Note: the PDK is modified. The flow below ran on ASAP7 with modified .lib files, in which the cells' delays, pin capacitances and power were randomly rescaled. The results are therefore not those of the original ASAP7. The other PDK files (.lef, .gds, wire RC) are unchanged.

## config.mk

```make
export PLATFORM = asap7
export DESIGN_NAME = oneshot_pulse_timer
export DESIGN_NICKNAME = d
export VERILOG_FILES = /design/src/rtl/oneshot_pulse_timer.sv
export SDC_FILE = /design/constraint.sdc
export NUM_CORES = 1
export LEC_CHECK = 0
export BUFFER_PORTS_ARGS = -buffer_cell BUFx2_ASAP7_75t_R
export CAP_MARGIN = 20
export CORE_MARGIN = 1.5
export CORE_UTILIZATION = 54
export CORNER = WC
export CTS_CLUSTER_SIZE = 24
export DETAILED_ROUTE_END_ITERATION = 8
export GPL_TIMING_DRIVEN = 0
export PLACE_DENSITY = 0.83
export REMOVE_ABC_BUFFERS = 1
export SYNTH_ARGS = -nofsm -noshare
export SYNTH_HDL_FRONTEND = slang
export SYNTH_SLANG_ARGS = --single-unit
export TNS_END_PERCENT = 1
export WC_NLDM_LIB_FILES = /design/modified/asap7sc7p5t_AO_RVT_SS_nldm_211120.lib /design/modified/asap7sc7p5t_INVBUF_RVT_SS_nldm_220122.lib /design/modified/asap7sc7p5t_OA_RVT_SS_nldm_211120.lib /design/modified/asap7sc7p5t_SIMPLE_RVT_SS_nldm_211120.lib /design/modified/asap7sc7p5t_SEQ_RVT_SS_nldm_220123.lib
```

## constraint.sdc

```tcl
# times in ps, capacitances in fF
create_clock -name clk -period 365 [get_ports clk]
set_clock_uncertainty 5 [all_clocks]
set_input_delay 0 -clock clk [delete_from_list [all_inputs] [get_ports clk]]
set_output_delay 0 -clock clk [all_outputs]
set_load 1 [all_outputs]
```

## src/rtl/oneshot_pulse_timer.sv

```systemverilog
// Retriggerable-optional monostable: synchronised trigger edge -> q/q_n pulse, hold-off, miss counter.
// Optional retrigger support is enabled by defining ONESHOT_RETRIGGER_EN.
module oneshot_pulse_timer #(
  parameter int WIDTH_W     = 8,
  parameter int SYNC_STAGES = 2,
  parameter int RECOVERY    = 2
) (
  input  logic               clk,
  input  logic               rst_n,
  input  logic               a1_n,
  input  logic               a2_n,
  input  logic               b,
  input  logic [WIDTH_W-1:0] width,
  input  logic               clear_n,
  output logic               q,
  output logic               q_n,
  output logic               busy,
  output logic [7:0]         miss_cnt
);

  localparam int RCNT_W = (RECOVERY > 1) ? $clog2(RECOVERY + 1) : 1;

  typedef enum logic [1:0] {
    ST_IDLE    = 2'd0,
    ST_PULSE   = 2'd1,
    ST_RECOVER = 2'd2
  } state_e;

  logic [SYNC_STAGES-1:0] a1_sync_q;
  logic [SYNC_STAGES-1:0] a2_sync_q;
  logic [SYNC_STAGES-1:0] b_sync_q;
  logic                   t_prev_q;
  logic                   t_sync_s;
  logic                   trig_s;
  logic                   retrig_s;
  logic                   miss_inc_s;
  logic [7:0]             miss_d;

  state_e                 state_q;
  logic [WIDTH_W-1:0]     cnt_q;
  logic [RCNT_W-1:0]      rcnt_q;
  logic                   q_q;
  logic                   q_n_q;
  logic                   busy_q;
  logic [7:0]             miss_q;

  // Pin synchronisers and the edge-detect history register
  always_ff @(posedge clk) begin
    if (!rst_n) begin
      a1_sync_q <= '0;
      a2_sync_q <= '0;
      b_sync_q  <= '0;
      t_prev_q  <= 1'b0;
    end else begin
      a1_sync_q <= {a1_sync_q[SYNC_STAGES-2:0], a1_n};
      a2_sync_q <= {a2_sync_q[SYNC_STAGES-2:0], a2_n};
      b_sync_q  <= {b_sync_q[SYNC_STAGES-2:0], b};
      t_prev_q  <= t_sync_s;
    end
  end

  // Qualified trigger level from synchronised pins, and its rising edge
  always_comb begin
    t_sync_s = (~a1_sync_q[SYNC_STAGES-1] | ~a2_sync_q[SYNC_STAGES-1]) & b_sync_q[SYNC_STAGES-1];
    trig_s   = t_sync_s & ~t_prev_q;
  end

  // Retrigger acceptance and rejected-trigger detection; clear swallows the trigger
  always_comb begin
    miss_inc_s = 1'b0;
`ifdef ONESHOT_RETRIGGER_EN
    retrig_s = trig_s & (width != '0);
`else
    retrig_s = 1'b0;
`endif
    if (clear_n && trig_s) begin
      case (state_q)
        ST_IDLE:    miss_inc_s = (width == '0);
        ST_PULSE:   miss_inc_s = ~retrig_s;
        ST_RECOVER: miss_inc_s = 1'b1;
        default:    miss_inc_s = 1'b0;
      endcase
    end else begin
      miss_inc_s = 1'b0;
    end
    if (miss_inc_s && (miss_q != 8'hFF)) begin
      miss_d = miss_q + 8'd1;
    end else begin
      miss_d = miss_q;
    end
  end

  // Pulse FSM with registered q/q_n/busy and the saturating miss counter
  always_ff @(posedge clk) begin
    if (!rst_n) begin
      state_q <= ST_IDLE;
      cnt_q   <= '0;
      rcnt_q  <= '0;
      q_q     <= 1'b0;
      q_n_q   <= 1'b1;
      busy_q  <= 1'b0;
      miss_q  <= 8'd0;
    end else begin
      miss_q <= miss_d;
      if (!clear_n) begin
        state_q <= ST_IDLE;
        q_q     <= 1'b0;
        q_n_q   <= 1'b1;
        busy_q  <= 1'b0;
      end else begin
        case (state_q)
          ST_IDLE: begin
            if (trig_s && (width != '0)) begin
              cnt_q   <= width;
              state_q <= ST_PULSE;
              q_q     <= 1'b1;
              q_n_q   <= 1'b0;
              busy_q  <= 1'b1;
            end
          end
          ST_PULSE: begin
            if (retrig_s) begin
              cnt_q <= width;
            end else if (cnt_q == WIDTH_W'(1)) begin
              q_q   <= 1'b0;
              q_n_q <= 1'b1;
              if (RECOVERY == 0) begin
                state_q <= ST_IDLE;
                busy_q  <= 1'b0;
              end else begin
                state_q <= ST_RECOVER;
                rcnt_q  <= RCNT_W'(RECOVERY);
                busy_q  <= 1'b1;
              end
            end else begin
              cnt_q <= cnt_q - WIDTH_W'(1);
            end
          end
          ST_RECOVER: begin
            if (rcnt_q == RCNT_W'(1)) begin
              state_q <= ST_IDLE;
              busy_q  <= 1'b0;
            end else begin
              rcnt_q <= rcnt_q - RCNT_W'(1);
            end
          end
          default: begin
            state_q <= ST_IDLE;
            q_q     <= 1'b0;
            q_n_q   <= 1'b1;
            busy_q  <= 1'b0;
          end
        endcase
      end
    end
  end

  assign q        = q_q;
  assign q_n      = q_n_q;
  assign busy     = busy_q;
  assign miss_cnt = miss_q;

endmodule

```

## asap7_excerpts/config.mk

```make
# Some lines of asap7/config.mk
# The design's config.mk overrides what is set with ?=.
export DONT_USE_CELLS          = *x1p*_ASAP7* *xp*_ASAP7*
export DONT_USE_CELLS          += SDF* ICG*
export IO_PLACER_H             ?= M4
export IO_PLACER_V             ?= M5
export MIN_ROUTING_LAYER       ?= M2
export MIN_CLK_ROUTING_LAYER   ?= M4
export MAX_ROUTING_LAYER       ?= M7
```

## asap7_excerpts/tech.lef

```lef
# Some lines of asap7/lef/asap7_tech_1x_201209.lef
LAYER M2
  TYPE ROUTING ;
  DIRECTION HORIZONTAL ;
  WIDTH 0.018 ;
  PITCH 0.045 0.036 ;
END M2
LAYER M3
  TYPE ROUTING ;
  DIRECTION VERTICAL ;
  PITCH 0.036 ;
  WIDTH 0.018 ;
END M3
LAYER M4
  TYPE ROUTING ;
  DIRECTION HORIZONTAL ;
  PITCH 0.048 ;
  WIDTH 0.024 ;
END M4
LAYER M5
  TYPE ROUTING ;
  DIRECTION VERTICAL ;
  PITCH 0.048 ;
  WIDTH 0.024 ;
END M5
LAYER M6
  TYPE ROUTING ;
  DIRECTION HORIZONTAL ;
  PITCH 0.064 ;
  WIDTH 0.032 ;
END M6
LAYER M7
  TYPE ROUTING ;
  DIRECTION VERTICAL ;
  PITCH 0.064 ;
  WIDTH 0.032 ;
  TYPE ROUTING ;
  DIRECTION VERTICAL ;
END M7
# Some lines of asap7/lef/asap7sc7p5t_28_R_1x_220121a.lef
SITE asap7sc7p5t
  CLASS CORE ;
  SIZE 0.054 BY 0.270 ;
END asap7sc7p5t
```

## asap7_excerpts/setRC.tcl

```tcl
# Some lines of asap7/setRC.tcl
# kohm/um and fF/um, for estimates until the routed wires are extracted.
set_layer_rc -layer M2 -resistance 4.62311E-02 -capacitance 1.84542E-01
set_layer_rc -layer M3 -resistance 3.63251E-02 -capacitance 1.53955E-01
set_layer_rc -layer M4 -resistance 2.03083E-02 -capacitance 1.89434E-01
set_layer_rc -layer M5 -resistance 1.93005E-02 -capacitance 1.71593E-01
set_layer_rc -layer M6 -resistance 1.18619E-02 -capacitance 1.76146E-01
set_layer_rc -layer M7 -resistance 1.25311E-02 -capacitance 1.47030E-01
set_wire_rc -signal -resistance 3.23151E-02 -capacitance 1.73323E-01
set_wire_rc -clock -resistance 5.13971E-02 -capacitance 1.44549E-01
```

## asap7_excerpts/modified/cells.lib

```liberty
/* Modified .lib (not the original ASAP7 values) */
/* An excerpt, not the whole library; the values are the modified ones that the flow read. It holds,
   for a selection of cell families, the type with the most instances after synthesis of run 1. It
   also covers part of the worst setup path after layout of run 1. Delay tables are given for some
   arcs of that path, cut to the rows and columns near its slews and loads. The other tables are
   samples, cut to their first index points. Units and nominal conditions, the same in each file,
   are given once. Other cells, attributes and tables are omitted. */
/* /design/modified/asap7sc7p5t_AO_RVT_SS_nldm_211120.lib (modified) */
library (asap7sc7p5t_AO_RVT_SS_nldm_211120) {
  delay_model : table_lookup;
  capacitive_load_unit (1,ff);
  leakage_power_unit : "1pW";
  time_unit : "1ps";
  voltage_unit : "1V";
  nom_voltage : 0.63;
  lu_table_template (delay_template_7x7_x1) {
    variable_1 : input_net_transition;
    variable_2 : total_output_net_capacitance;
  }
  cell (AO21x1_ASAP7_75t_R) {
    area : 0.08748;
    leakage_power () {
      value : 686.095;
    }
    pin (Y) {
      direction : output;
      function : "(A1 * A2) + (B)";
      timing () {
        related_pin : "A2";
        timing_sense : positive_unate;
        timing_type : combinational;
        cell_rise (delay_template_7x7_x1) {
          index_1 ("80, 160");
          index_2 ("0.72, 1.44");
          values ( \
            "37.2369, 41.9497", \
            "46.7681, 51.629" \
          );
        }
      }
    }
    pin (A1) {
      direction : input;
      capacitance : 0.627697;
    }
    pin (A2) {
      direction : input;
      capacitance : 0.644467;
    }
    pin (B) {
      direction : input;
      capacitance : 0.645552;
    }
  }
}
/* /design/modified/asap7sc7p5t_INVBUF_RVT_SS_nldm_220122.lib (modified) */
library (asap7sc7p5t_INVBUF_RVT_SS_nldm_211120) {
  lu_table_template (delay_template_7x7_x1) {
    variable_1 : input_net_transition;
    variable_2 : total_output_net_capacitance;
  }
  cell (BUFx2_ASAP7_75t_R) {
    area : 0.0729;
    pin (Y) {
      direction : output;
      function : "A";
      timing () {
        related_pin : "A";
        timing_sense : positive_unate;
        timing_type : combinational;
        cell_rise (delay_template_7x7_x1) {
          index_1 ("5, 10");
          index_2 ("1.44, 2.88");
          values ( \
            "21.7223, 26.4373", \
            "23.4107, 28.1468" \
          );
        }
      }
    }
    pin (A) {
      direction : input;
      capacitance : 0.633125;
    }
  }
  cell (BUFx6f_ASAP7_75t_R) {
    area : 0.1458;
    leakage_power () {
      value : 2432.82;
    }
    pin (Y) {
      direction : output;
      function : "A";
    }
    pin (A) {
      direction : input;
      capacitance : 1.39905;
    }
  }
  cell (INVx1_ASAP7_75t_R) {
    area : 0.04374;
    leakage_power () {
      value : 572.798;
    }
    pin (Y) {
      direction : output;
      function : "!A";
      timing () {
        related_pin : "A";
        timing_sense : negative_unate;
        timing_type : combinational;
        cell_fall (delay_template_7x7_x1) {
          index_1 ("80, 160");
          index_2 ("1.44, 2.88, 5.76");
          values ( \
            "19.6755, 26.857, 37.4198", \
            "26.7606, 36.6564, 51.65" \
          );
        }
      }
    }
    pin (A) {
      direction : input;
      capacitance : 0.71767;
    }
  }
}
/* /design/modified/asap7sc7p5t_OA_RVT_SS_nldm_211120.lib (modified) */
library (asap7sc7p5t_OA_RVT_SS_nldm_211120) {
  lu_table_template (delay_template_7x7_x1) {
    variable_1 : input_net_transition;
    variable_2 : total_output_net_capacitance;
  }
  power_lut_template (power_template_7x7_x1) {
    variable_1 : input_transition_time;
    variable_2 : total_output_net_capacitance;
  }
  cell (OA21x2_ASAP7_75t_R) {
    area : 0.10206;
    leakage_power () {
      value : 1497.41;
    }
    pin (Y) {
      direction : output;
      function : "(A1 * B) + (A2 * B)";
      timing () {
        related_pin : "A2";
        timing_sense : positive_unate;
        timing_type : combinational;
        cell_rise (delay_template_7x7_x1) {
          index_1 ("10, 20");
          index_2 ("1.44, 2.88");
          values ( \
            "18.3713, 21.7961", \
            "20.3104, 23.7004" \
          );
        }
      }
      internal_power () {
        related_pin : "B";
        when : "(!A1 * A2)";
        rise_power (power_template_7x7_x1) {
          index_1 ("5, 10");
          index_2 ("1.44, 2.88");
          values ( \
            "0.115629, 0.120709", \
            "0.114012, 0.118912" \
          );
        }
      }
    }
    pin (A1) {
      direction : input;
      capacitance : 0.569436;
    }
    pin (A2) {
      direction : input;
      capacitance : 0.602646;
    }
    pin (B) {
      direction : input;
      capacitance : 0.590085;
    }
  }
}
/* /design/modified/asap7sc7p5t_SIMPLE_RVT_SS_nldm_211120.lib (modified) */
library (asap7sc7p5t_SIMPLE_RVT_SS_nldm_211120) {
  lu_table_template (delay_template_7x7_x1) {
    variable_1 : input_net_transition;
    variable_2 : total_output_net_capacitance;
  }
  power_lut_template (power_template_7x7_x1) {
    variable_1 : input_transition_time;
    variable_2 : total_output_net_capacitance;
  }
  cell (AND2x2_ASAP7_75t_R) {
    area : 0.08748;
    leakage_power () {
      value : 1445.41;
    }
    pin (Y) {
      direction : output;
      function : "(A * B)";
      timing () {
        related_pin : "A";
        timing_sense : positive_unate;
        timing_type : combinational;
        cell_rise (delay_template_7x7_x1) {
          index_1 ("5, 10");
          index_2 ("1.44, 2.88, 5.76");
          values ( \
            "16.999, 20.4074, 26.4108", \
            "17.8556, 21.2624, 27.2699" \
          );
        }
      }
      internal_power () {
        related_pin : "B";
        rise_power (power_template_7x7_x1) {
          index_1 ("5, 10, 20");
          index_2 ("1.44, 2.88, 5.76");
          values ( \
            "0.0958051, 0.0999796, 0.103687", \
            "0.0946335, 0.0985313, 0.10234", \
            "0.0921833, 0.0957934, 0.0993897" \
          );
        }
      }
    }
    pin (A) {
      direction : input;
      capacitance : 0.519095;
    }
    pin (B) {
      direction : input;
      capacitance : 0.56885;
    }
  }
  cell (NAND2x1_ASAP7_75t_R) {
    area : 0.08748;
    leakage_power () {
      value : 571.144;
    }
    pin (Y) {
      direction : output;
      function : "(!A) + (!B)";
      timing () {
        related_pin : "A";
        timing_sense : negative_unate;
        timing_type : combinational;
        cell_rise (delay_template_7x7_x1) {
          index_1 ("20, 40");
          index_2 ("5.76, 11.52");
          values ( \
            "43.5705, 73.8077", \
            "49.4893, 79.8158" \
          );
        }
      }
    }
    pin (A) {
      direction : input;
      capacitance : 0.786164;
    }
    pin (B) {
      direction : input;
      capacitance : 0.785777;
    }
  }
  cell (NOR2x1_ASAP7_75t_R) {
    area : 0.08748;
    leakage_power () {
      value : 797.993;
    }
    pin (Y) {
      direction : output;
      function : "(!A * !B)";
      timing () {
        related_pin : "A";
        timing_sense : negative_unate;
        timing_type : combinational;
        cell_rise (delay_template_7x7_x1) {
          index_1 ("5, 10, 20");
          index_2 ("0.72, 1.44");
          values ( \
            "10.4585, 13.9461", \
            "11.6826, 15.196", \
            "13.8017, 17.3413" \
          );
        }
      }
    }
    pin (A) {
      direction : input;
      capacitance : 0.874391;
    }
    pin (B) {
      direction : input;
      capacitance : 0.888758;
    }
  }
  cell (OR3x1_ASAP7_75t_R) {
    area : 0.08748;
    leakage_power () {
      value : 805.166;
    }
    pin (Y) {
      direction : output;
      function : "(A) + (B) + (C)";
      timing () {
        related_pin : "A";
        timing_sense : positive_unate;
        timing_type : combinational;
        cell_rise (delay_template_7x7_x1) {
          index_1 ("5, 10, 20");
          index_2 ("0.72, 1.44, 2.88");
          values ( \
            "10.3954, 13.029, 18.0754", \
            "11.3378, 13.9843, 19.0545", \
            "13.2173, 15.8497, 20.8623" \
          );
        }
      }
    }
    pin (A) {
      direction : input;
      capacitance : 0.554671;
    }
    pin (B) {
      direction : input;
      capacitance : 0.516012;
    }
    pin (C) {
      direction : input;
      capacitance : 0.516538;
    }
  }
  cell (XNOR2x2_ASAP7_75t_R) {
    area : 0.16038;
    leakage_power () {
      value : 1967.98;
    }
    pin (Y) {
      direction : output;
      function : "(A * B) + (!A * !B)";
      timing () {
        related_pin : "A";
        timing_sense : positive_unate;
        timing_type : combinational;
        when : "B";
        cell_rise (delay_template_7x7_x1) {
          index_1 ("5, 10, 20");
          index_2 ("1.44, 2.88");
          values ( \
            "29.0033, 34.3559", \
            "30.207, 35.5614", \
            "32.5793, 37.9239" \
          );
        }
      }
    }
    pin (A) {
      direction : input;
      capacitance : 0.929257;
    }
    pin (B) {
      direction : input;
      capacitance : 0.884555;
    }
  }
}
/* /design/modified/asap7sc7p5t_SEQ_RVT_SS_nldm_220123.lib (modified) */
library (asap7sc7p5t_SEQ_RVT_SS_nldm_220123) {
  lu_table_template (delay_template_7x7) {
    variable_1 : input_net_transition;
    variable_2 : total_output_net_capacitance;
  }
  power_lut_template (passive_power_template_7x1) {
    variable_1 : input_transition_time;
  }
  cell (DFFHQNx1_ASAP7_75t_R) {
    area : 0.2916;
    leakage_power () {
      value : 2392.66;
    }
    pin (QN) {
      direction : output;
      function : "IQN";
      timing () {
        related_pin : "CLK";
        timing_sense : non_unate;
        timing_type : rising_edge;
        cell_rise (delay_template_7x7) {
          index_1 ("10, 20, 40");
          index_2 ("2.88, 5.76, 11.52");
          values ( \
            "79.952, 98.5266, 131.968", \
            "83.1821, 101.764, 135.199", \
            "89.1642, 107.743, 141.182" \
          );
        }
      }
    }
    pin (CLK) {
      direction : input;
      capacitance : 0.406441;
      internal_power () {
        when : "(!D * !QN)";
        fall_power (passive_power_template_7x1) {
          index_1 ("5, 10, 20");
          values ( \
            "0.487406, 0.485135, 0.48071" \
          );
        }
      }
    }
    pin (D) {
      direction : input;
      capacitance : 0.477501;
    }
    ff (IQN,IQNN) {
      clocked_on : "CLK";
      next_state : "!D";
    }
  }
}
```

# results with the modified .lib
After elaboration in Yosys (flattened, before gate mapping)
Cells that the tools add are included.
{"block": "totals", "regBits": 30, "latchBits": 0, "ram_bits": 0, "romBits": 0, "in_bits": 14, "output_inout_bits": 11, "elab_cells": 64, "memories": 0}
{"block": "classes", "n_addsub": 3, "multipliers": 0, "div": 0, "magnitude_cmp": 0, "eq_ne": 10, "n_shift": 0, "mux": 19, "n_bitwise": 7, "reduce_logical": 14}
{"operator": "$mux W8", "count": 2}
{"operator": "$pmux W8 S2", "count": 1}
{"operator": "$ne A2 B2 Y1 const B", "count": 5}
{"operator": "$pmux W1 S3", "count": 3}
{"operator": "$add A8 B1 Y8 const B", "count": 1}
{"operator": "$eq A8 B1 Y1 const B", "count": 1}
{"operator": "$logic_not A8 Y1", "count": 1}
{"operator": "$mux W2", "count": 4}
{"operator": "$ne A8 B8 Y1 const B", "count": 1}
{"operator": "$reduce_and A4 Y1", "count": 2}
{"operator": "$reduce_bool A8 Y1", "count": 1}
{"operator": "$sub A8 B1 Y8 const B", "count": 1}
{"operator": "$mux W1", "count": 6}
{"operator": "$pmux W2 S3", "count": 1}
{"operator": "$reduce_and A3 Y1", "count": 2}
{"operator": "$eq A2 B1 Y1 const B", "count": 2}
{"operator": "$not A1 Y1", "count": 4}
{"operator": "$pmux W2 S2", "count": 1}
{"operator": "$reduce_bool A2 Y1", "count": 2}
{"operator": "$logic_and A1 B1 Y1", "count": 3}
{"operator": "$and A1 B1 Y1", "count": 2}
{"operator": "$eq A2 B2 Y1 const B", "count": 1}
{"operator": "$logic_not A2 Y1", "count": 1}
{"operator": "$pmux W1 S2", "count": 1}
{"operator": "4 further kinds", "count": 4}

Logic depth before layout (Yosys ltp)
Gate-level depths: netlist of run 1.
{"block": "logic_depth", "ltp_word": 7, "depth_mapped": 7, "depth_no_buf": 5}

Worst setup path before layout of run 1
No wires, ideal clock.
{"block": "synth_timing", "path_kind": "register to register", "start": "register state_q[0]", "end": "register cnt_q[5]", "setup_ps": 24.0, "t_arrival_ps": 252.3, "setup_slack_ps": 83.7, "path_stages_with_launch": 8, "n_path_buf": 2, "period_less_slack_ps": 281.3, "path_cell_list": "DFFHQNx1 > BUFx6f > NAND2x1 > OR5x1 > OAI22x1 > BUFx6f > AO21x1 > OA211x2"}
{"block": "synth_via", "elab_chain_cells": 3, "elab_cells_between_ends": 7}
{"item": "from (decl)", "line": "39", "text": "state_e state_q;"}
{"item": "from (signal assigned)", "line": "96", "text": "state_q <= ST_IDLE;"}
{"item": "from (signal assigned)", "line": "106", "text": "state_q <= ST_IDLE;"}
{"item": "from (signal assigned)", "line": "115", "text": "state_q <= ST_PULSE;"}
{"item": "$eq A2 B1 Y1 / $logic_not A2 Y1 (equally long branches)", "line": "111", "text": "case (state_q)"}
{"item": "$ne A2 B2 Y1 (no line) / $reduce_bool A2 Y1 (equally long branches)"}
{"item": "$reduce_and A4 Y1 (no line)"}
{"item": "to (signal assigned)", "line": "114", "text": "cnt_q <= width;"}
{"item": "to (signal assigned)", "line": "123", "text": "cnt_q <= width;"}
{"item": "to (signal assigned)", "line": "136", "text": "cnt_q <= cnt_q - WIDTH_W'(1);"}
{"item": "to (decl)", "line": "40", "text": "logic [WIDTH_W-1:0] cnt_q;"}
Several ways; a longest one is shown, not always the timed one.
A chain may end at the register's enable or synchronous reset.

Worst setup path in the final report of run 1
{"block": "layout_timing", "start": "register state_q[0]", "end": "register cnt_q[0]"}
Same word-level chain as after synthesis.

The excerpt's cells in the synthesized netlist of run 1
{"lib_cell": "DFFHQNx1", "count": 30, "area_um2": 8.748}
{"lib_cell": "INVx1", "count": 24, "area_um2": 1.050}
{"lib_cell": "OA21x2", "count": 15, "area_um2": 1.531}
{"lib_cell": "AND2x2", "count": 14, "area_um2": 1.225}
{"lib_cell": "NOR2x1", "count": 13, "area_um2": 1.137}
{"lib_cell": "OR3x1", "count": 9, "area_um2": 0.787}
{"lib_cell": "AO21x1", "count": 8, "area_um2": 0.700}
{"lib_cell": "NAND2x1", "count": 7, "area_um2": 0.612}
{"lib_cell": "BUFx6f", "count": 4, "area_um2": 0.583}
{"lib_cell": "XNOR2x2", "count": 3, "area_um2": 0.481}
{"lib_cell": "BUFx2", "count": 2, "area_um2": 0.146}
{"lib_cell": "types not in the excerpt (18)", "count": 57, "area_um2": 6.401}
{"lib_cell": "all cells", "count": 186, "area_um2": 23.401}

Worst setup path after layout of run 1, arc by arc
Loads are pin plus wire capacitance. Wire resistance can move a delay away from a plain table lookup.
{"block": "layout_path_start", "path_kind": "register to register", "launch_clock_arrival_ps": 66.1}
{"lib_cell": "DFFHQNx1", "arc": "CLK to QN", "edges": "rise to rise", "input_wire_delay_ps": 0.0, "input_slew_ps": 36.6, "load_cap_fF": 7.23, "cell_delay_ps": 114.8, "t_out_ps": 180.8}
{"lib_cell": "INVx1", "arc": "A to Y", "edges": "rise to fall", "input_wire_delay_ps": 1.1, "input_slew_ps": 106.8, "load_cap_fF": 2.88, "cell_delay_ps": 30.1, "t_out_ps": 212.0}
{"lib_cell": "NAND2x1", "arc": "A to Y", "edges": "fall to rise", "input_wire_delay_ps": 0.1, "input_slew_ps": 33.1, "load_cap_fF": 9.90, "cell_delay_ps": 68.5, "t_out_ps": 280.5}
{"lib_cell": "AO21x1", "arc": "A2 to Y", "edges": "rise to rise", "input_wire_delay_ps": 0.7, "input_slew_ps": 131.8, "load_cap_fF": 0.85, "cell_delay_ps": 44.3, "t_out_ps": 325.5}
{"lib_cell": "OA21x2", "arc": "A2 to Y", "edges": "rise to rise", "input_wire_delay_ps": 0.1, "input_slew_ps": 19.4, "load_cap_fF": 1.10, "cell_delay_ps": 19.4, "t_out_ps": 344.9}
{"lib_cell": "OA21x2", "arc": "B to Y", "edges": "rise to rise", "input_wire_delay_ps": 0.2, "input_slew_ps": 10.9, "load_cap_fF": 0.76, "cell_delay_ps": 17.8, "t_out_ps": 362.9}
{"lib_cell": "BUFx2", "arc": "A to Y", "edges": "rise to rise", "input_wire_delay_ps": 0.0, "input_slew_ps": 8.5, "load_cap_fF": 0.54, "cell_delay_ps": 19.9, "t_out_ps": 382.9}
{"block": "layout_capture", "t_arrival_ps": 382.9, "required_time_ps": 411.5, "setup_slack_ps": 28.5}

# results with the modified .lib
==> metrics.yaml, run 1 <==
hold_end: "cnt_q[5]"
reg2reg_to: "cnt_q[0]"
nNetsFinal: 254
status: "finished clean"
min-delay-path-class: "input port to flip-flop"
syn2layout_area_growth_pct: 21.8
dieArea_um2: 91.8
placementRows: 23
power_frac_clock: 0.264
drc: 0
dp_hpwl_um: 325
seq_area_frac_synth: 0.374
worst_setup_path_start_kind: "flip-flop"
cts_tree: "built"
arrival_ps: 383
seq_area_um2: 8.75
drive_above_1_share: 0.444
synth.area.top_cells: "DFFHQNx1, OA21x2, AND2x2"
gp_congestion: 0.492
routed_wl_um: 476
ys.flop_type: "DFFHQNx1"
p_leak_nw: 220
port_buffers: 24
insertion_delay_ps: 67
async_reset_ff_frac: 0
switching_share: 0.259
wire_per_inst_um: 1.66
fmax_mhz: 2970
n_antenna_cell: 0
rr_worst_depth: 6
yosysTopAreaCell: "DFFHQNx1"
cts_max_level: 2
wl_m3_um: 248
switchingPower_uw: 37.0
maxSlewViolCount: 0
p_int_uw: 106
yosysUniqueCellTypes: 29
cp_max_fo: 12
finalSetupTns_ps: 0
vias: 1910
cap_violations: 0
grt_util_all_layers: 0.0658
pre_cts_slack_ps: 41.2
fin_area_um2: 28.5
drtIter0Drc: 39
synthTopCellsByCount: "DFFHQNx1, INVx1, OA21x2"
crit_required_ps: 411
seqPwrFrac: 0.607
cts_buffer_depth: 2
yosys_register_bits: 30
critPathCaptureType: "flip-flop"
reg2reg_from: "state_q[0]"
cts_setup_buffers: 0
syn_inst: 186
setup-violations-final: 0
postSynthAreaPerCell_um2: 0.126
syn-cell-area_um2: 23.4
pwr-share-comb: 0.128
ys_warn_count: 1
initial_core_util: 0.577
ioPinCount: 25
firstDrtPassIters: 4
rsz0062_at_grt: "no"
clkSinkCount: 30
multi_input_area_um2: 12.8
cts_buffers: 5
hold_ws_ps: 4.07
ir_drop_v: 0.00201
hold_depth: 4
fin_ws_ps: 28.5
wl_m2_um: 161
relSlewSlack: 0.588
finalHoldViolCount: 0
vias_per_cell: 6.66
drtAntennaViolNets: 0
first_global_vias: 1843
n_fill_cell: 195
cp-startpoint: "state_q[0]"
power_per_cell_area_nw_per_um2: 5010
grt_max_degree: 18
cts_root_buf: "BUFx2"
path_class: "flip-flop to flip-flop"
wl_m4_um: 44
overflow: 0
dieWidth_um: 9.58
die_y_um: 9.58
synth.most_common_cell: "DFFHQNx1"
place_area_um2: 25.7
min_from: "width[5]"
rrSetupSlack_ps: 29
tightest_slew_ps: 132
core_um2: 40.6
path_clk_slew_ps: 37
fin_crit_sh: 0.922
grt_pass1_wl_um: 779
synth_top_area_share: 0.374
min_period_ps: 336
==> worst max-delay path by stage <==
stage / endpoint / slack [ps]
floorplan: cnt_q[5] / 65
global placement: cnt_q[5] / 47
detailed placement: cnt_q[5] / 41
CTS: cnt_q[0] / 33
global route: cnt_q[0] / 18
finish: cnt_q[0] / 29
==> power groups by stage <==
stage	combinational (mW)	sequential [mW]	clock, mW
floorplan	0.0109	0.0897	0
global placement	0.0145	0.0899	0
detailed placement	0.0149	0.0899	0
CTS	0.0180	0.0867	0.0377
global route	0.0192	0.0867	0.0407
finish	0.0183	0.0867	0.0378
==> timing repair <==
item,4_1_cts,5_1_grt
hold buffers,30,0
gates resized for setup,0,0
hold endpoints to repair,22,0
==> cell usage in the layout (no fill, tap or decap) <==
cell type / n
BUFx2: 60
DFFHQNx1: 30
INVx1: 24
OA21x2: 15
AND2x2: 14
NOR2x1: 13
AND3x1: 10
OR3x1: 9
AO21x1: 8
NAND2x1: 7
AND4x1: 6
AOI21x1: 6
OA211x2: 6
OR4x1: 5
OR2x2: 4
OAI21x1: 4
XNOR2x2: 3
OR5x1: 2
OAI22x1: 2
AOI221x1: 2
AO32x1: 2
AO221x1: 2
AND5x1: 1
AND4x2: 1
OA22x2: 1
AO21x2: 1
NOR3x1: 1
BUFx3: 1
BUFx4f: 1
==> logic make-up (layout without fill, tap and decap cells) <==
group | count (synthesis) | after routing | synth area share
AOI/OAI and AO/OA | 49 | 49 | 0.238
and+or+nand+nor | 73 | 73 | 0.288
xor gates and xnor gates | 3 | 3 | 0.0206
buffers and inverters | 31 | 86 | 0.0798
DFF | 30 | 30 | 0.374
==> per-layer routing <==
metal  global-route usage  part of all wire  up-vias
M6                      0            0.0042        0
M1                      -                 -      757
M2                  0.128              0.34     1009
M7                      0                 0        -
M4                 0.0222             0.092       21
M5                 0.0235             0.038        3
M3                  0.144              0.52      120
==> worst max-delay path: stages (launching register included) <==
cell      delay (ps)
DFFHQNx1         115
INVx1             30
NAND2x1           68
AO21x1            44
OA21x2            19
OA21x2            18
BUFx2             20
==> registers in the layout, summed over array words and instances, names as in the netlist, 2 cells and up <==
signal	flops
state_q	2
a1_sync_q	2
miss_cnt	8
a2_sync_q	2
b_sync_q	2
rcnt_q	2
cnt_q	8
==> through the flow <==
stage	utilization	instances	total power, mW
after floorplan	-	179	0.101
after global placement	0.633	249	0.104
after detailed placement	0.633	249	0.105
after CTS	0.702	287	0.142
after global routing	0.702	287	0.147
final	0.702	287	0.143
==> final cells by class <==
class | count | area share
multi-input cells | 125 | 0.449
clock buffers | 8 | 0.0225
flip-flops and latches | 30 | 0.307
well taps | 46 | 0.0471
inverters | 24 | 0.0368
repair buffers | 54 | 0.138
Note: power is estimated with default switching activity, not from simulation.
==> run 2, diff against run 1 <==
--- a/config.mk
+++ b/config.mk
@@ -8,13 +8,12 @@
 export BUFFER_PORTS_ARGS = -buffer_cell BUFx2_ASAP7_75t_R
 export CAP_MARGIN = 20
 export CORE_MARGIN = 1.5
-export CORE_UTILIZATION = 54
+export CORE_UTILIZATION = 57
 export CORNER = WC
 export CTS_CLUSTER_SIZE = 24
 export DETAILED_ROUTE_END_ITERATION = 8
 export GPL_TIMING_DRIVEN = 0
-export PLACE_DENSITY = 0.83
-export REMOVE_ABC_BUFFERS = 1
+export PLACE_DENSITY = 0.87
 export SYNTH_ARGS = -nofsm -noshare
 export SYNTH_HDL_FRONTEND = slang
 export SYNTH_SLANG_ARGS = --single-unit
# results with the modified .lib
==> metrics.yaml, run 2 (synthesis results as in run 1) <==
cts_buffer_depth: 2
layout_common_cells: "BUFx2, DFFHQNx1, INVx1"
power_per_cell_area_nw_per_um2: 4920
ioPinCount: 25
min-delay-path-class: "input port to flip-flop"
fin_area_um2: 29.2
use_m3: 0.154
fin_crit_sh: 0.853
worst_setup_path_start_kind: "flip-flop"
cts_root_buf: "BUFx2"
syn-num-nets: 200
cts_resized: 0
dieWidth_um: 9.41
die_y_um: 9.41
vias: 1920
path_class: "flip-flop to flip-flop"
cp_max_fo: 10
dp_hpwl_um: 342
tightest_slew_ps: 107
firstDrtPassIters: 4
cap_violations: 0
place_inst: 255
grt_util_all_layers: 0.0685
insertion_delay_ps: 67
cts_buffers: 5
routed_wl_um: 465
finalPower_uw: 144
setup-violations-final: 0
grt_max_degree: 11
cp-startpoint: "state_q[0]"
n_fill_cell: 186
grt.m4_usage: 0.0227
nNetsFinal: 259
status: "finished clean"
clkSinkCount: 30
overflow: 0
first_global_vias: 1925
fmax_mhz: 3210
drc: 0
min_period_ps: 311
drtAntennaViolNets: 0
ir_drop_v: 0.00209
reg2reg_from: "state_q[0]"
finalHoldViolCount: 0
arrival_ps: 357
finalSetupTns_ps: 0
multi_input_area_um2: 12.8
final_common_cell: "BUFx2"
crit_required_ps: 411
dieArea_um2: 88.5
use_m2: 0.130
relSlewSlack: 0.667
maxSlewViolCount: 0
seq_area_um2: 8.75
place_area_um2: 26.4
min_from: "width[7]"
placementRows: 23
grt_pass1_wl_um: 795
rsz0062_at_grt: "no"
finish.utilization: 0.737
gp_congestion: 0.506
hold_ws_ps: 4.87
wire_per_inst_um: 1.59
cts_max_level: 2
p_leak_nw: 229
initial_core_util: 0.591
instances_no_fill: 292
syn2layout_area_growth_pct: 24.7
fin_ws_ps: 53.6
n_antenna_cell: 0
drive_above_1_share: 0.455
cts_tree: "built"
pre_cts_slack_ps: 67.8
drtIter0Drc: 25
vias_per_cell: 6.58
core_um2: 39.6
grt-busiest-layer: "M3"
port_buffers: 23
path_clk_slew_ps: 39
critPathCaptureType: "flip-flop"
[run 2: cell types whose count changed in the layout (fill, tap and decap cells not counted)]
| cell | change |
|---|---|
| INVx3 | +1 |
| BUFx6f | +4 |
| BUFx2 | -1 |
| BUFx3 | +1 |
[run 2: what timing repair did]
action	4_1_cts	5_1_grt
hold buffers	28	1
setup buffers	0	0
endpoints found under the hold margin	27	1
[run 2: report_power, final]
part           leakage (nW)  total, mW  internal (mW)  switching [mW]
sequential             59.7     0.0865         0.0848         0.00161
combinational           165     0.0188        0.00810          0.0105
clock                  4.31     0.0383         0.0125          0.0258
[run 2: routing by layer]
metal / vias to the layer above / routed length [um] / part of all wire
M7: - / 0 / 0
M6: 0 / 0 / 0
M5: 0 / 14 / 0.030
M4: 23 / 41 / 0.088
M3: 121 / 253 / 0.54
M2: 1009 / 155 / 0.33
M1: 767 / - / -
[run 2: cell type report]
cell class              instances  area share
clock inverters                 1     0.00250
plain buffers                   7      0.0280
flip-flops and latches         30       0.300
well taps                      46      0.0460
repair buffers                 52       0.130
multi-input cells             125       0.438
clock buffers                   7      0.0195
inverters                      24      0.0360
[run 2: final timing paths]
path,endpoint,slack (ps),depth (start not counted)
setup / recovery,cnt_q[7],54,8
hold / removal,cnt_q[7],5,4
hold reg to reg,a1_sync_q[1],48,1
setup reg to reg,cnt_q[7],54,8
[run 2: critical path, cell delays in order (launching register included)]
cell	delay, ps
DFFHQNx1	78
BUFx6f	32
NAND2x1	20
OR5x1	46
OAI22x1	19
BUFx6f	33
OA21x2	20
OA21x2	18
BUFx2	20
==> run 3, diff against run 2 <==
--- a/config.mk
+++ b/config.mk
@@ -8,12 +8,13 @@
 export BUFFER_PORTS_ARGS = -buffer_cell BUFx2_ASAP7_75t_R
 export CAP_MARGIN = 20
 export CORE_MARGIN = 1.5
-export CORE_UTILIZATION = 57
+export CORE_UTILIZATION = 59
 export CORNER = WC
+export CTS_BUF_LIST = BUFx8_ASAP7_75t_R
 export CTS_CLUSTER_SIZE = 24
 export DETAILED_ROUTE_END_ITERATION = 8
 export GPL_TIMING_DRIVEN = 0
-export PLACE_DENSITY = 0.87
+export PLACE_DENSITY = 0.89
 export SYNTH_ARGS = -nofsm -noshare
 export SYNTH_HDL_FRONTEND = slang
 export SYNTH_SLANG_ARGS = --single-unit
# results with the modified .lib
==> metrics.yaml, run 3 (synthesis results as in run 1) <==
status: "finished clean"
finalHoldViolCount: 0
rr_worst_depth: 8
grt_pass1_wl_um: 802
cts_tree: "built"
cap_violations: 0
layout_common_cells: "BUFx2, DFFHQNx1, INVx1"
syn2layout_area_growth_pct: 23.5
p_leak_nw: 230
worst_setup_path_start_kind: "flip-flop"
drtAntennaViolNets: 0
finalPower_uw: 162
crit_end: "cnt_q[7]"
min_period_ps: 303
relSlewSlack: 0.655
clkSinkCount: 30
cp-startpoint: "state_q[0]"
grt_max_degree: 12
syn-num-nets: 200
overflow: 0
cp_slowest_cell: "DFFHQNx1"
rrSetupSlack_ps: 62
gp_congestion: 0.503
cts_resized: 0
rsz0062_at_grt: "no"
tightest_slew_ps: 110
cts_buffer_depth: 2
n_antenna_cell: 0
path_cells: "BUFx6f > INVx1 > NAND2x1 > BUFx3 > AOI21x1 > AO221x1 > OA21x2 > BUFx2"
placementRows: 22
first_global_vias: 1856
vias_per_cell: 6.71
insertion_delay_ps: 60
initial_core_util: 0.629
drtIter0Drc: 26
routed_wl_um: 483
cts_buffers: 5
setup-violations-final: 0
reg2reg_from: "state_q[0]"
cts_max_level: 2
drc: 0
fmax_mhz: 3300
die_y_um: 9.30
instances_no_fill: 281
port_buffers: 23
dieArea_um2: 86.4
dieWidth_um: 9.30
final_common_cell: "BUFx2"
ioPinCount: 25
arrival_ps: 355
cp_max_fo: 10
slowest_delay_ps: 71
place_inst: 253
firstDrtPassIters: 4
finalSetupTns_ps: 0
path_class: "flip-flop to flip-flop"
reg2reg_to: "cnt_q[7]"
fin_ws_ps: 61.9
wire_per_inst_um: 1.72
vias: 1885
ir_drop_v: 0.00202
dp_hpwl_um: 344
maxSlewViolCount: 0
grt_util_all_layers: 0.0706
cts_root_buf: "BUFx8"
nNetsFinal: 250
min-delay-path-class: "input port to flip-flop"
critPathCaptureType: "flip-flop"
crit_required_ps: 417
core_um2: 37.2
path_clk_slew_ps: 19
pre_cts_slack_ps: 72.8
drive_above_1_share: 0.435
power_per_cell_area_nw_per_um2: 5590
fin_crit_sh: 0.830
run 3: worst min path at each step:
stage                     from            to  slack [ps]  cells past startpoint
final                     a1_n  a1_sync_q[0]           2                      4
after global routing      a1_n  a1_sync_q[0]           1                      4
after CTS                 a1_n  a1_sync_q[0]         0.3                      4
after detailed placement  a2_n  a2_sync_q[0]          19                      2
after global placement       b   b_sync_q[0]          18                      2
after floorplan           a1_n  a1_sync_q[0]          -4                      1
run 3: stage by stage:
stage          hold WS [ps]  utilization  instance area, um2
2_1_floorplan         -3.96            -                23.4
6_report               2.18        0.777                28.9
3_3_place_gp           18.0        0.708                26.4
5_1_grt                1.22        0.777                28.9
4_1_cts               0.349        0.775                28.8
3_5_place_dp           18.6        0.708                26.4
run 3: critical path, delay by kind of cell (launching register included):
family,cells,cell delay [ps]
and+or+nand+nor,1,27
AOI/OAI and AO/OA,3,78
DFF,1,71
buffers and inverters,4,117
run 3: area by class of cell:
| type | instances | area (um2) |
|---|---|---|
| Clock inverter | 3 | 0.204 |
| Buffer | 7 | 0.816 |
| Timing Repair Buffer | 43 | 3.13 |
| Sequential cell | 30 | 8.75 |
| Clock buffer | 5 | 0.875 |
| Tap cell | 44 | 1.28 |
| Multi-Input combinational cell | 125 | 12.8 |
| Fill cell | 181 | 8.31 |
| Inverter | 24 | 1.05 |
run 3: where the power goes:
group | internal [mW] | switching (mW)
clock network | 0.0261 | 0.0299
registers | 0.0857 | 0.00166
logic | 0.00757 | 0.0103
run 3: repair_timing:
action,in CTS,in global routing
setup buffers,0,0
hold endpoints to repair,16,1
hold buffers,19,1
run 3: metal layers:
layer	routed length, um	global-route usage
M7	0	0
M6	0	0
M4	49	0.0326
M2	160	0.134
M5	15	0.0227
M3	257	0.152
